**config.mk**
```make
export PLATFORM = asap7
export DESIGN_NAME = uart_tx_ctrl
export DESIGN_NICKNAME = d
export VERILOG_FILES = /design/src/rtl/uart_tx_ctrl.sv
export SDC_FILE = /design/constraint.sdc
export NUM_CORES = 1
export LEC_CHECK = 0
export BUFFER_PORTS_ARGS = -buffer_cell BUFx2_ASAP7_75t_R
export CORE_MARGIN = 1
export CORE_UTILIZATION = 59
export CORNER = TC
export DETAILED_ROUTE_END_ITERATION = 8
export PLACE_DENSITY = 0.92
export SYNTH_ARGS = -nofsm -noshare
export SYNTH_HDL_FRONTEND = slang
export SYNTH_SLANG_ARGS = --single-unit
```
**constraint.sdc**
```tcl
# times in ps, capacitances in fF
create_clock -name clk -period 270 [get_ports clk]
set_input_delay 67.5 -clock clk [delete_from_list [all_inputs] [get_ports clk]]
set_output_delay 67.5 -clock clk [all_outputs]
set_load 3 [all_outputs]
```
**src/rtl/uart_tx_ctrl.sv**
```systemverilog
// -----------------------------------------------------------------------------
// uart_tx_ctrl
//
// UART transmit controller. It accepts one word per valid/ready handshake and
// sends it LSB-first on a single line: one start bit, DATA_W data bits, an
// optional parity bit, then STOP_BITS stop bits. Each bit lasts DIV clock
// cycles, timed by an internal baud counter that runs only while a frame is
// in flight.
//
// Ports:
//   clk    in   system clock, rising edge
//   rst    in   asynchronous active-low reset
//   data   in   word to send, sampled only on the accepting edge
//   valid  in   source has a word
//   ready  out  controller can accept (high only while idle)
//   tx     out  registered serial line, idles high
//   busy   out  high from the cycle after acceptance until the frame ends
// -----------------------------------------------------------------------------
module uart_tx_ctrl #(
    parameter int DIV       = 25,
    parameter int DATA_W    = 8,
    parameter int PARITY    = 0,
    parameter int STOP_BITS = 1
) (
    input  logic              clk,
    input  logic              rst,
    input  logic [DATA_W-1:0] data,
    input  logic              valid,
    output logic              ready,
    output logic              tx,
    output logic              busy
);

    // Illegal parameters stop elaboration; there is no run-time fallback.
    if (DIV < 2) begin : g_bad_div
        $error("uart_tx_ctrl: DIV must be >= 2");
    end
    if (DATA_W < 5 || DATA_W > 9) begin : g_bad_data_w
        $error("uart_tx_ctrl: DATA_W must be 5..9");
    end
    if (PARITY < 0 || PARITY > 2) begin : g_bad_parity
        $error("uart_tx_ctrl: PARITY must be 0, 1 or 2");
    end
    if (STOP_BITS < 1 || STOP_BITS > 2) begin : g_bad_stop_bits
        $error("uart_tx_ctrl: STOP_BITS must be 1 or 2");
    end

    localparam int CNT_W = $clog2(DIV);
    // Wide enough for both the data bit index and the stop bit count.
    localparam int IDX_W = 4;

    typedef enum logic [2:0] {
        S_IDLE,
        S_START,
        S_DATA,
        S_PARITY,
        S_STOP
    } state_e;

    state_e              state_q, state_d;
    logic [CNT_W-1:0]    cnt_q,   cnt_d;
    logic [IDX_W-1:0]    idx_q,   idx_d;
    logic [DATA_W-1:0]   shift_q, shift_d;
    logic                par_q,   par_d;
    logic                tx_q,    tx_d;
    logic                tick;

    // End of the current bit period.
    assign tick = (cnt_q == CNT_W'(DIV - 1));

    // NOTE: every variable gets a default before the case statement so that
    // no path leaves it unassigned, which would otherwise infer a latch.
    always_comb begin
        state_d = state_q;
        cnt_d   = cnt_q;
        idx_d   = idx_q;
        shift_d = shift_q;
        par_d   = par_q;

        // Baud counter free-runs 0..DIV-1 for the whole frame.
        if (state_q != S_IDLE) begin
            cnt_d = tick ? '0 : cnt_q + CNT_W'(1);
        end

        case (state_q)
            S_IDLE: begin
                if (valid) begin
                    shift_d = data;
                    // Odd mode inverts the XOR reduction so the total count
                    // of ones including the parity bit is odd.
                    par_d   = (PARITY == 1) ? ~(^data) : ^data;
                    cnt_d   = '0;
                    idx_d   = '0;
                    state_d = S_START;
                end
            end
            S_START: begin
                if (tick) begin
                    idx_d   = '0;
                    state_d = S_DATA;
                end
            end
            S_DATA: begin
                if (tick) begin
                    shift_d = shift_q >> 1;
                    if (idx_q == IDX_W'(DATA_W - 1)) begin
                        idx_d   = '0;
                        state_d = (PARITY != 0) ? S_PARITY : S_STOP;
                    end else begin
                        idx_d = idx_q + IDX_W'(1);
                    end
                end
            end
            S_PARITY: begin
                if (tick) begin
                    idx_d   = '0;
                    state_d = S_STOP;
                end
            end
            S_STOP: begin
                // The bit index doubles as the stop bit counter.
                if (tick) begin
                    if (idx_q == IDX_W'(STOP_BITS - 1)) begin
                        idx_d   = '0;
                        state_d = S_IDLE;
                    end else begin
                        idx_d = idx_q + IDX_W'(1);
                    end
                end
            end
            default: begin
                state_d = S_IDLE;
            end
        endcase

        // tx is registered, so it is derived from the state being entered;
        // that puts the start bit on the line one cycle after acceptance.
        case (state_d)
            S_START:  tx_d = 1'b0;
            S_DATA:   tx_d = shift_d[0];
            S_PARITY: tx_d = par_q;
            default:  tx_d = 1'b1;
        endcase
    end

    // NOTE: sequential state uses non-blocking assignments only, so every
    // register samples the values from before the edge regardless of order.
    // NOTE: all state registers are reset, including the shift register, so
    // an aborted frame leaves nothing behind.
    always_ff @(posedge clk or negedge rst) begin
        if (!rst) begin
            state_q <= S_IDLE;
            cnt_q   <= '0;
            idx_q   <= '0;
            shift_q <= '0;
            par_q   <= 1'b0;
            tx_q    <= 1'b1;
        end else begin
            state_q <= state_d;
            cnt_q   <= cnt_d;
            idx_q   <= idx_d;
            shift_q <= shift_d;
            par_q   <= par_d;
            tx_q    <= tx_d;
        end
    end

    assign ready = (state_q == S_IDLE);
    assign busy  = (state_q != S_IDLE);
    assign tx    = tx_q;

endmodule
```
**asap7_excerpts/config.mk**
```make
# Excerpt of asap7/config.mk
# The design's config.mk overrides what is set with ?=.
export DONT_USE_CELLS          = *x1p*_ASAP7* *xp*_ASAP7*
export DONT_USE_CELLS          += SDF* ICG*
export PLACE_DENSITY ?= 0.60
export MIN_ROUTING_LAYER       ?= M2
export MIN_CLK_ROUTING_LAYER   ?= M4
export MAX_ROUTING_LAYER       ?= M7
```
**asap7_excerpts/tech.lef**
```lef
# Excerpt of asap7/lef/asap7_tech_1x_201209.lef
LAYER M1
  TYPE ROUTING ;
  DIRECTION VERTICAL ;
  PITCH 0.036 ;
  WIDTH 0.018 ;
END M1
LAYER M2
  TYPE ROUTING ;
  DIRECTION HORIZONTAL ;
  WIDTH 0.018 ;
  PITCH 0.045 0.036 ;
END M2
LAYER M3
  TYPE ROUTING ;
  DIRECTION VERTICAL ;
  PITCH 0.036 ;
  WIDTH 0.018 ;
END M3
LAYER M4
  TYPE ROUTING ;
  DIRECTION HORIZONTAL ;
  PITCH 0.048 ;
  WIDTH 0.024 ;
END M4
LAYER M5
  TYPE ROUTING ;
  DIRECTION VERTICAL ;
  PITCH 0.048 ;
  WIDTH 0.024 ;
END M5
LAYER M6
  TYPE ROUTING ;
  DIRECTION HORIZONTAL ;
  PITCH 0.064 ;
  WIDTH 0.032 ;
END M6
LAYER M7
  TYPE ROUTING ;
  DIRECTION VERTICAL ;
  PITCH 0.064 ;
  WIDTH 0.032 ;
  TYPE ROUTING ;
  DIRECTION VERTICAL ;
END M7
# Excerpt of asap7/lef/asap7sc7p5t_28_R_1x_220121a.lef
SITE asap7sc7p5t
  CLASS CORE ;
  SIZE 0.054 BY 0.270 ;
END asap7sc7p5t
```
**asap7_excerpts/setRC.tcl**
```tcl
# Excerpt of asap7/setRC.tcl
# kohm/um and fF/um, for estimates until the routed wires are extracted.
set_layer_rc -layer M2 -resistance 4.62311E-02 -capacitance 1.84542E-01
set_layer_rc -layer M3 -resistance 3.63251E-02 -capacitance 1.53955E-01
set_layer_rc -layer M4 -resistance 2.03083E-02 -capacitance 1.89434E-01
set_layer_rc -layer M5 -resistance 1.93005E-02 -capacitance 1.71593E-01
set_layer_rc -layer M6 -resistance 1.18619E-02 -capacitance 1.76146E-01
set_layer_rc -layer M7 -resistance 1.25311E-02 -capacitance 1.47030E-01
set_wire_rc -signal -resistance 3.23151E-02 -capacitance 1.73323E-01
set_wire_rc -clock -resistance 5.13971E-02 -capacitance 1.44549E-01
```
**asap7_excerpts/cells.lib**
```liberty
/* An excerpt, not the whole library; the values are those that the flow read. It holds, for a
   selection of cell families, the type with the most total area after synthesis of run 1. It also
   covers part of the worst setup path after layout of run 1. Some of that path's arcs have their
   delay table, with only the index points near the path's slews and loads. Further tables are
   examples, with their first few index points only. All files have the units and conditions of the
   first. Other cells, attributes and tables are omitted. */
/* asap7/lib/NLDM/asap7sc7p5t_AO_RVT_TT_nldm_211120.lib.gz */
library (asap7sc7p5t_AO_RVT_TT_nldm_211120) {
  delay_model : table_lookup;
  capacitive_load_unit (1,ff);
  leakage_power_unit : "1pW";
  time_unit : "1ps";
  voltage_unit : "1V";
  nom_temperature : 25;
  nom_voltage : 0.7;
  operating_conditions (PVT_0P7V_25C) {
    process : 1;
    temperature : 25;
    voltage : 0.7;
  }
  cell (AO21x1_ASAP7_75t_R) {
    area : 0.08748;
    leakage_power () {
      value : 121.333;
    }
    pin (Y) {
      direction : output;
      function : "(A1 * A2) + (B)";
    }
    pin (A1) {
      direction : input;
      capacitance : 0.556025;
    }
    pin (A2) {
      direction : input;
      capacitance : 0.57002;
    }
    pin (B) {
      direction : input;
      capacitance : 0.570737;
    }
  }
}
/* asap7/lib/NLDM/asap7sc7p5t_INVBUF_RVT_TT_nldm_220122.lib.gz */
library (asap7sc7p5t_INVBUF_RVT_TT_nldm_211120) {
  lu_table_template (delay_template_7x7_x1) {
    variable_1 : input_net_transition;
    variable_2 : total_output_net_capacitance;
  }
  cell (BUFx3_ASAP7_75t_R) {
    area : 0.08748;
    pin (Y) {
      direction : output;
      function : "A";
      timing () {
        related_pin : "A";
        timing_sense : positive_unate;
        timing_type : combinational;
        cell_rise (delay_template_7x7_x1) {
          index_1 ("10, 20");
          index_2 ("1.44, 2.88, 5.76");
          values ( \
            "17.108, 19.5031, 23.7218", \
            "20.3993, 22.7706, 26.961" \
          );
        }
      }
    }
    pin (A) {
      direction : input;
      capacitance : 0.62959;
    }
  }
  cell (INVx5_ASAP7_75t_R) {
    area : 0.10206;
    pin (Y) {
      direction : output;
      function : "!A";
      timing () {
        related_pin : "A";
        timing_sense : negative_unate;
        timing_type : combinational;
        cell_rise (delay_template_7x7_x1) {
          index_1 ("10, 20");
          index_2 ("2.88, 5.76, 11.52");
          values ( \
            "7.86283, 10.3003, 14.9342", \
            "10.396, 13.6322, 18.6898" \
          );
        }
      }
    }
    pin (A) {
      direction : input;
      capacitance : 2.90749;
    }
  }
}
/* asap7/lib/NLDM/asap7sc7p5t_SEQ_RVT_TT_nldm_220123.lib */
library (asap7sc7p5t_SEQ_RVT_TT_nldm_220123) {
  lu_table_template (delay_template_7x7) {
    variable_1 : input_net_transition;
    variable_2 : total_output_net_capacitance;
  }
  power_lut_template (passive_power_template_7x1) {
    variable_1 : input_transition_time;
  }
  cell (DFFASRHQNx1_ASAP7_75t_R) {
    area : 0.37908;
    leakage_power () {
      value : 288.555;
    }
    pin (QN) {
      direction : output;
      function : "IQN";
      timing () {
        related_pin : "CLK";
        timing_sense : non_unate;
        timing_type : rising_edge;
        cell_fall (delay_template_7x7) {
          index_1 ("10, 20, 40");
          index_2 ("0.72, 1.44, 2.88");
          values ( \
            "54.0278, 59.8579, 68.9454", \
            "57.3852, 63.2169, 72.3062", \
            "63.0432, 68.8819, 77.9739" \
          );
        }
      }
    }
    pin (CLK) {
      direction : input;
      capacitance : 0.462899;
      internal_power () {
        when : "(!D * !RESETN * !SETN * !QN)";
        rise_power (passive_power_template_7x1) {
          index_1 ("5, 10, 20");
          values ( \
            "0.267014, 0.264108, 0.259228" \
          );
        }
      }
    }
    pin (D) {
      direction : input;
      capacitance : 0.561679;
    }
    pin (RESETN) {
      direction : input;
      capacitance : 0.73979;
    }
    pin (SETN) {
      direction : input;
      capacitance : 1.07945;
    }
    ff (IQN,IQNN) {
      clear : "!SETN";
      clocked_on : "CLK";
      next_state : "!D";
      preset : "!RESETN";
    }
  }
}
/* asap7/lib/NLDM/asap7sc7p5t_SIMPLE_RVT_TT_nldm_211120.lib.gz */
library (asap7sc7p5t_SIMPLE_RVT_TT_nldm_211120) {
  lu_table_template (delay_template_7x7_x1) {
    variable_1 : input_net_transition;
    variable_2 : total_output_net_capacitance;
  }
  cell (AND3x4_ASAP7_75t_R) {
    area : 0.20412;
    pin (Y) {
      direction : output;
      function : "(A * B * C)";
      timing () {
        related_pin : "C";
        timing_sense : positive_unate;
        timing_type : combinational;
        cell_fall (delay_template_7x7_x1) {
          index_1 ("10, 20, 40");
          index_2 ("5.76, 11.52, 23.04");
          values ( \
            "32.6769, 38.4509, 48.5682", \
            "36.2217, 41.9898, 52.1291", \
            "43.7682, 49.546, 59.6622" \
          );
        }
      }
    }
    pin (A) {
      direction : input;
      capacitance : 0.994911;
    }
    pin (B) {
      direction : input;
      capacitance : 0.952843;
    }
    pin (C) {
      direction : input;
      capacitance : 0.984791;
    }
  }
  cell (XNOR2x2_ASAP7_75t_R) {
    area : 0.16038;
    leakage_power () {
      value : 236.537;
    }
    pin (Y) {
      direction : output;
      function : "(A * B) + (!A * !B)";
    }
    pin (A) {
      direction : input;
      capacitance : 0.972655;
    }
    pin (B) {
      direction : input;
      capacitance : 0.940348;
    }
  }
}
```
# ---- Use of the excerpt's cells after synthesis of run 1
# cell count total_area_um2
set synth_cell_usage {}
lappend synth_cell_usage {DFFASRHQNx1 22 8.340}
lappend synth_cell_usage {AO21x1 20 1.750}
lappend synth_cell_usage {XNOR2x2 7 1.123}
lappend synth_cell_usage {{types not in the excerpt (26)} 97 8.850}
lappend synth_cell_usage {total 146 20.062}

# ---- Cell delays on the worst setup path of the routed design of run 1
# With extracted wires. A load is pins plus wire; the timer also models wire resistance, so a delay can differ from the table's value at that load.
dict set report layout_launch {
  path_kind {reg2out}
  launch_clock_arrival_ps 47.0
}
# cell pins edge_in_out wire_delay_in_ps input_slew_ps fanout load_cap_fF arc_delay_ps
set layout_path_arcs {}
lappend layout_path_arcs {DFFASRHQNx1 CLK->QN rise->fall 0.0 35.2 2 1.96 70.8}
lappend layout_path_arcs {AND3x4 C->Y fall->fall 0.2 32.2 5 6.47 41.1}
lappend layout_path_arcs {INVx5 A->Y fall->rise 1.3 19.3 8 6.44 13.8}
lappend layout_path_arcs {BUFx3 A->Y rise->rise 0.3 16.7 1 3.18 22.0}
dict set report layout_path_end {
  arrival_ps 196.8
  t_required_ps 202.5
  path_slack_ps 5.7
}

==> impl_metrics.ini, run 1 <==
[synthesis]
syn_area_um2 = 20.1
ys_async_sr_fraction_pct = 100
synth_fa_ha_area_share_pct = 0
synthSimpleGateAreaFrac_pct = 17.3
synth-seq-cells = 22
yosysSeqAreaShare_pct = 41.6
netlist_instances = 146
ys.flop_type = DFFASRHQNx1
synth_xor_area_share_pct = 6.40
yosysWarnings = 1
synth_compound_area_share_pct = 25.3
postSynthAreaPerCell_um2 = 0.137
ys_types = 29
synth_comb_area_leader = compound AO/OA/AOI/OAI gates

[cts]
cts_root_buffer = BUFx2
clk_path_buf_depth = 2
clock_sinks = 22
clk_pin_slew_ps = 37
cts_tree = built
cts_made_buffers = 3
htreeDepth = 1
cts_hold_buf = 0
clock_latency_ps = 48

[timing]
worstMarginPinSlew_ps = 96.0
skew_ps = 4.37
final-setup-viol-count = 0
period_minus_slack_ps = 264
clock.fmax_mhz = 3780
maxSlewViolCount = 0
fin_crit_sh_pct = 97.9
fin_worst_hold_slack_ps = 24.8
tns_ps = 0
slew_headroom_pct = 70.0
finalHoldViolCount = 0

[floorplan]
initial_core_util_pct = 61.2
die_area_um2 = 61.3
io_pins = 14
die_h_um = 7.83
die_x_um = 7.83
core_um2 = 32.8
num_rows = 21

[route]
ant_nets = 0
num_vias = 1522
firstDrtPassIters = 4
wl_per_cell_um = 1.69
finalWirelength_um = 391
via_per_inst = 6.59
post-route-drc-count = 0
drt_iter0_drc = 48

[pwr]
max-vdd-ir-drop_mv = 4.22
p_per_area_mw_per_mm2 = 5240
p_leak_nw = 22.3
p_total_uw = 127

[finish]
final-instance-count-excl-fill = 231
drive_gt1_share_pct = 32.8
n_antenna_cell = 0
final_nets = 201
num-fill-cells = 138
area_growth_pct = 20.5
finish.utilization_pct = 73.8

[critical_path]
crit_chain = AND3x4 > INVx5 > BUFx3
r2r-start = cnt_q[2]
crit_type = flip-flop to output pin
cp_top_family = flip-flops
endpoint_kind = output pin
path_depth = 3
rrSetupSlack_ps = 8
start_kind = flip-flop
cp_max_fo = 8
cp_num_buf_inv = 2
rr_worst_depth = 5
slowest_stage = DFFASRHQNx1
arrival_ps = 197
required_ps = 203
r2r_end = tx
max_stage_delay_ps = 71

[placement]
dp_hpwl_um = 282
gp_congestion = 0.593
io_buffers = 13
dpl.cell_count = 222

[global_route]
grt_usage_pct = 7.86
grt_max_degree = 23
grt-ovfl-total = 0
grt_pass1_vias = 1356
grt_pass1_wl_um = 605

[flow_run]
cap_violations = 0

[worst_hold_path]
min_path_type = input port to async pin

[run_status]
outcome = completed
==> worst max-delay path by stage <==
stage	startpoint	end	slack, ps
finish	state_q[1]	busy	6
global route	state_q[1]	busy	-0.02
CTS	state_q[2]	busy	0.7
detailed placement	cnt_q[0]	idx_q[1]	9
global placement	cnt_q[3]	tx	14
floorplan	state_q[2]	tx	7
==> through the flow <==
stage / setup WS [ps] / instance area [um2]
after floorplan: 6.58 / 21.0
after global placement: 13.6 / 23.0
after detailed placement: 8.59 / 23.0
after CTS: 0.695 / 23.8
after global routing: -0.0224 / 24.2
final: 5.74 / 24.2
==> worst reg2reg max path, delay by kind of cell, from the launching register on <==
| kind | cells | stage delay, ps |
|---|---|---|
| flops | 1 | 80 |
| simple gates | 2 | 110 |
| compound gates | 2 | 45 |
| buf+inv | 1 | 13 |
==> cells by family after synthesis <==
group,Yosys count
AO/OA/AOI/OAI,48
AND/OR/NAND/NOR,37
buffers and inverters,30
flip-flops,22
XOR/XNOR,8
other,1
==> power breakdown <==
part / switching, mW / internal [mW]
Combinational: 0.00798 / 0.00840
Clock: 0.0285 / 0.0239
Sequential: 0 / 0.0580
Total: 0.0365 / 0.0903
==> layout make-up <==
type / count / area, um2 / area share (%)
Multi-Input combinational cell: 93 / 10.1 / 41.9
Sequential cell: 22 / 8.34 / 34.5
Timing Repair Buffer: 26 / 2.10 / 8.69
Tap cell: 42 / 1.22 / 5.07
Inverter: 22 / 1.02 / 4.22
Tie cell: 22 / 0.962 / 3.98
Clock buffer: 4 / 0.394 / 1.63
==> flip-flops by register name (all words and copies together) (netlist names) <==
register	count
cnt_q	5
idx_q	4
par_q	1
shift_q	8
state_q	3
tx	1
==> layer usage <==
metal	routed length (um)	vias up	track usage [%]
M7	0	-	0
M6	0	0	0
M5	8	0	2.31
M4	38	12	1.94
M3	215	123	17.3
M2	128	823	16.6
M1	-	564	-
==> what timing repair did <==
item / in CTS / in global routing
setup buffers: 3 / 2
resized for setup: 3 / 5
pin swaps: 1 / 1
setup endpoints to repair: 2 / 3
==> synth_stat cells (all sizes together) (2+ instances only) <==
library cell,instances,share of area (%)
DFFASRHQN,22,42
INV,22,4.9
AO21,20,8.7
OA21,10,5.1
BUF,8,4.4
AND3,7,3.1
XNOR2,7,5.6
AND2,6,2.9
AO32,6,3.5
NOR2,6,2.6
NAND2,5,2.2
OR3,5,2.2
AND4,3,1.5
OAI21,3,1.7
AO221,2,1.5
AOI21,2,1.2
OAI22,2,1.5
OR2,2,0.87
==> placed cells by master, fill, tap and decap left out <==
cell / instances
OA21x2: 10
BUFx3: 14
INVx5: 1
OAI21x1: 3
AOI211x1: 1
AO32x1: 6
AND4x1: 3
BUFx2: 15
OR3x1: 5
AND3x2: 1
TIEHIx1: 22
AND3x1: 5
NAND2x1: 5
NOR3x1: 1
OA211x2: 1
AO221x1: 2
AOI21x1: 2
OA22x2: 1
XOR2x2: 1
INVx1: 21
AND2x4: 1
OAI22x1: 2
AND5x2: 1
NOR2x1: 6
AND3x4: 1
XNOR2x2: 7
AND2x2: 5
OR5x1: 1
BUFx8: 1
OR2x2: 2
DFFASRHQNx1: 22
AO21x1: 20
(Power assumes the default switching activity.)
==> inputs of run 2 (changes only) <==
Settings changed: MAX_ROUTING_LAYER set to M5.
==> run 2 against run 1 <==
Against the previous run:
- first-iteration DRC count shrank 2.1%
- routed wire length shrank 4.6%
- count of clock-buffer cells in the layout is the same
- cell count is the same
- global-route usage grew 2.4 points
- sequential cell count is the same
- power is essentially flat
- worst hold slack gained 1.4 ps
- via count shrank 1.9%
- sequential power is essentially flat
- non-clock buffer count is the same
- setup slack lost 2.8 ps
- critical path type unchanged
==> impl_metrics.ini, run 2 (synthesized netlist as in run 1, its figures left out) <==
[pwr]
p_per_area_mw_per_mm2 = 5300
p_leak_nw = 21.9
max-vdd-ir-drop_mv = 4.30

[timing]
clock.fmax_mhz = 3750
rsz0062_at_grt = yes
tns_ps = 0
slew_headroom_pct = 69.6
worstMarginPinSlew_ps = 97.2
finalHoldViolCount = 0
maxSlewViolCount = 0
period_minus_slack_ps = 267
fin_crit_sh_pct = 98.9
final-setup-viol-count = 0
fin_worst_hold_slack_ps = 26.3
skew_ps = 4.19

[route]
firstDrtPassIters = 4
via_per_inst = 6.46
post-route-drc-count = 0
routed-wl-m4_um = 31
ant_nets = 0
num_vias = 1493
wl_m3_um = 206
finalWirelength_um = 373
drt_iter0_drc = 47
wl_per_cell_um = 1.61
m2_length_um = 128

[run_status]
outcome = completed

[global_route]
grt_usage_pct = 10.3
grt_pass1_wl_um = 608
grt_max_degree = 23
grt-ovfl-total = 0
grt_pass1_vias = 1394

[flow_run]
cap_violations = 0

[floorplan]
core_um2 = 32.8
die_x_um = 7.83
num_rows = 21
die_h_um = 7.83
initial_core_util_pct = 61.2
io_pins = 14
die_area_um2 = 61.3

[critical_path]
required_ps = 203
endpoint_kind = output pin
arrival_ps = 200
start_kind = flip-flop
crit_type = flip-flop to output pin
cp_max_fo = 8

[finish]
layout_common_cells = 22 x DFFASRHQNx1, 22 x TIEHIx1, 21 x INVx1
final_nets = 201
drive_gt1_share_pct = 31.7
n_antenna_cell = 0
area_growth_pct = 19.3
top_register = shift_q
largest_reg_flops = 8
largest_registers = shift_q (8), cnt_q (5), idx_q (4)

[cts]
cts_hold_buf = 0
cts_made_buffers = 3
clk_path_buf_depth = 2
cts_root_buffer = BUFx2
clock_sinks = 22
clk_pin_slew_ps = 36
cts_tree = built
htreeDepth = 1
clock_latency_ps = 48

[placement]
dp_hpwl_um = 283
gp_congestion = 0.640
io_buffers = 13

[worst_hold_path]
min_path_type = input port to async pin
run 2: final timing paths:
path	startpoint	endpoint	slack, ps	cells after the start
max	state_q[0]	busy	3	3
max in group asynchronous	rst	tx	193	1
min reg2reg	shift_q[1]	shift_q[1]	69	2
min	rst	state_q[2]	26	1
min in group clk	data[7]	shift_q[7]	38	2
max reg2reg	cnt_q[3]	tx	4	5
run 2: power by group:
group          internal, mW  switching [mW]
sequential           0.0580               0
combinational       0.00840         0.00790
clock                0.0239          0.0286
run 2: worst max-delay path, cell delays in order, from the launching register on:
cell         delay, ps
DFFASRHQNx1         71
AND3x4              37
INVx2               17
BUFx3               25
run 2: layout make-up:
cell class	count	area, um2
Multi-Input combinational cell	93	9.94
Fill cell	136	8.82
Sequential cell	22	8.34
Timing Repair Buffer	26	2.10
Tap cell	42	1.22
Inverter	22	0.977
Tie cell	22	0.962
Clock buffer	4	0.394
run 2: repair_timing:
action                                  4_1_cts  5_1_grt
endpoints found under the setup margin        2        3
pin swaps                                     1        0
endpoints found under the hold margin         0        0
setup buffers                                 3        2
resized for setup                             2        1
run 2: routing by layer:
layer | global-route usage [%] | vias to the layer above | part of all wire [%]
M1 | - | 564 | -
M2 | 16.8 | 812 | 34
M3 | 17.3 | 107 | 55
M4 | 1.60 | 10 | 8.3
M5 | 2.31 | 0 | 1.9
M6 | - | 0 | 0
M7 | - | - | 0
run 2: through the flow:
stage | cell area (um2) | total power [mW] | setup slack (ps) | instances | util [%]
2_1_floorplan | 21.0 | 0.0705 | 6.58 | 167 | -
4_1_cts | 23.8 | 0.127 | 1.14 | 229 | 72.5
5_1_grt | 23.9 | 0.130 | -2.43 | 231 | 73.1
6_report | 23.9 | 0.127 | 2.98 | 231 | 73.1
3_3_place_gp | 23.0 | 0.0759 | 13.6 | 222 | 70.1
3_5_place_dp | 23.0 | 0.0762 | 10.6 | 222 | 70.1
==> inputs of run 3 (changes only) <==
Settings changed: ABC_AREA set to 1, PLACE_DENSITY 0.92 to 0.91.
==> run 3 against run 2 <==
Against the previous run:
- synthesized area rose by 11%
- core utilization is 2.1 points higher
- critical path depth up 1
- sequential cell count is the same
- count of clock-buffer cells in the layout decreased by 1
- sequential power increased by 4.0%
- critical endpoint unchanged
==> impl_metrics.ini, run 3 <==
[cts]
cts_made_buffers = 3
cts_root_buffer = BUFx2
clk_pin_slew_ps = 40
cts_tree = built
clock_sinks = 22
clock_latency_ps = 50
htreeDepth = 1
clk_path_buf_depth = 2
cts_hold_buf = 0

[global_route]
grt_pass1_vias = 1570
grt-ovfl-total = 0
grt_usage_pct = 10.5
grt_pass1_wl_um = 687
grt_max_degree = 23

[critical_path]
required_ps = 203
r2r-start = cnt_q[1]
rrSetupSlack_ps = 3
slowest_stage = DFFASRHQNx1
endpoint = busy
path_depth = 4
cp_max_fo = 5
crit_start = state_q[2]
endpoint_kind = output pin
r2r_end = idx_q[2]
start_kind = flip-flop
arrival_ps = 202
rr_worst_depth = 7
max_stage_delay_ps = 78
crit_chain = INVx3 > NOR2x2 > INVx2 > BUFx6f
crit_type = flip-flop to output pin
cp_top_family = flip-flops
cp_num_buf_inv = 3

[timing]
finalHoldViolCount = 0
clock.fmax_mhz = 3720
slew_headroom_pct = 67.8
tns_ps = 0
rsz0062_at_grt = yes
period_minus_slack_ps = 269
maxSlewViolCount = 0
fin_crit_sh_pct = 99.6
setup_slack_ps = 0.970
skew_ps = 5.23
final-setup-viol-count = 0
fin_worst_hold_slack_ps = 24.2
worstMarginPinSlew_ps = 103

[pwr]
p_per_area_mw_per_mm2 = 4450
pwr-share-clk_pct = 36.4
switchingPower_uw = 39.6
p_leak_nw = 25.2
swShare_pct = 32.6
p_int_uw = 81.8
max-vdd-ir-drop_mv = 2.06
seqPwrFrac_pct = 49.6
p_comb_share_pct = 13.9

[route]
finalWirelength_um = 423
via_per_inst = 6.13
num_vias = 1593
ant_nets = 0
wl_per_cell_um = 1.63
post-route-drc-count = 0
firstDrtPassIters = 2
drt_iter0_drc = 35

[finish]
largest_registers = shift_q (8), cnt_q (5), idx_q (4)
final_nets = 228
postLayoutCellArea_um2 = 27.3
drive_gt1_share_pct = 31.9
layout_commonest_cell = NOR2x1
top_register = shift_q
layout_common_cells = 24 x NOR2x1, 22 x DFFASRHQNx1, 22 x TIEHIx1
n_antenna_cell = 0
area_growth_pct = 22.0
largest_reg_flops = 8
num-fill-cells = 163

[synthesis]
synthTopCellsByArea = DFFASRHQNx1 37%, NOR2x1 9.4%, NAND2x1 5.1%
ys_types = 32
postSynthAreaPerCell_um2 = 0.138
yosysWarnings = 1
yosysTopAreaCell = DFFASRHQNx1
syn_area_um2 = 22.4
ys_async_sr_fraction_pct = 100
synthTopCellsByCount = 24 x NOR2x1, 22 x DFFASRHQNx1, 16 x INVx1, 13 x NAND2x1, 9 x AND3x1
synthMostInstantiatedCell = NOR2x1
netlist_instances = 162
yosysTopAreaCellShare_pct = 37.3
ys.flop_type = DFFASRHQNx1
synth-seq-cells = 22
yosysSeqAreaShare_pct = 37.3

[floorplan]
initial_core_util_pct = 61.7
die_x_um = 8.15
die_h_um = 8.15
die_area_um2 = 66.5
num_rows = 22
io_pins = 14
core_um2 = 36.2

[placement]
dp_hpwl_um = 312
io_buffers = 13
gp_congestion = 0.542
placed_cell_area_um2 = 26.0
pre_cts_slack_ps = 4.78

[worst_hold_path]
min_path_type = input port to async pin

[flow_run]
cap_violations = 0

[run_status]
outcome = completed
run 3: how the worst min path moves through the flow:
stage	to	slack [ps]	cells past startpoint
after global routing	shift_q[4]	24	1
after CTS	shift_q[4]	25	1
final	shift_q[4]	24	1
after global placement	idx_q[1]	68	1
after detailed placement	idx_q[1]	71	1
after floorplan	tx	41	0
run 3: cells by family after synthesis:
logic type	share of synthesized area, %
AND/OR/NAND/NOR	37.9
buffers and inverters	5.68
other	0.196
flip-flops	37.3
AO/OA/AOI/OAI	12.5
XOR/XNOR	6.46
run 3: timing repair:
item / CTS / global route
endpoints found under the setup margin: 2 / 11
setup buffers: 5 / 5
gates cloned: 0 / 0
pin swaps: 1 / 3
resized for setup: 1 / 2
run 3: cell type report:
cell class / instances / area, um2 / share of cell area (%)
inverter: 21 / 1.04 / 3.80
timing repair buffer: 31 / 2.65 / 9.73
clock inverter: 1 / 0.0729 / 0.267
tie: 22 / 0.962 / 3.53
tap: 44 / 1.28 / 4.71
multi-input combinational: 116 / 12.7 / 46.6
sequential: 22 / 8.34 / 30.6
clock buffer: 3 / 0.219 / 0.802
run 3: stage by stage:
step                      util (%)  cells  power (mW)
after detailed placement      71.6    246      0.0793
final                         75.2    260       0.121
after CTS                     73.7    255       0.121
after floorplan                  -    183      0.0740
after global placement        71.6    246      0.0790
after global routing          75.2    260       0.125
run 3: metal layers:
layer  routed length, um  GRT usage [%]  up-vias  share of wire, %
M1                     -              -      608                 -
M2                   147           17.0      875                35
M3                   241           18.3       96                57
M4                    26           1.61       14               6.1
M5                     8           2.08        0               1.9
M6                     0              -        0                 0
M7                     0              -        -                 0
run 3: power by group through the flow:
stage	Sequential (mW)	Combinational, mW	Clock, mW
floorplan	0.0626	0.0114	0
detailed placement	0.0626	0.0167	0
global route	0.0602	0.0177	0.0474
global placement	0.0626	0.0164	0
finish	0.0603	0.0169	0.0442
CTS	0.0603	0.0167	0.0444
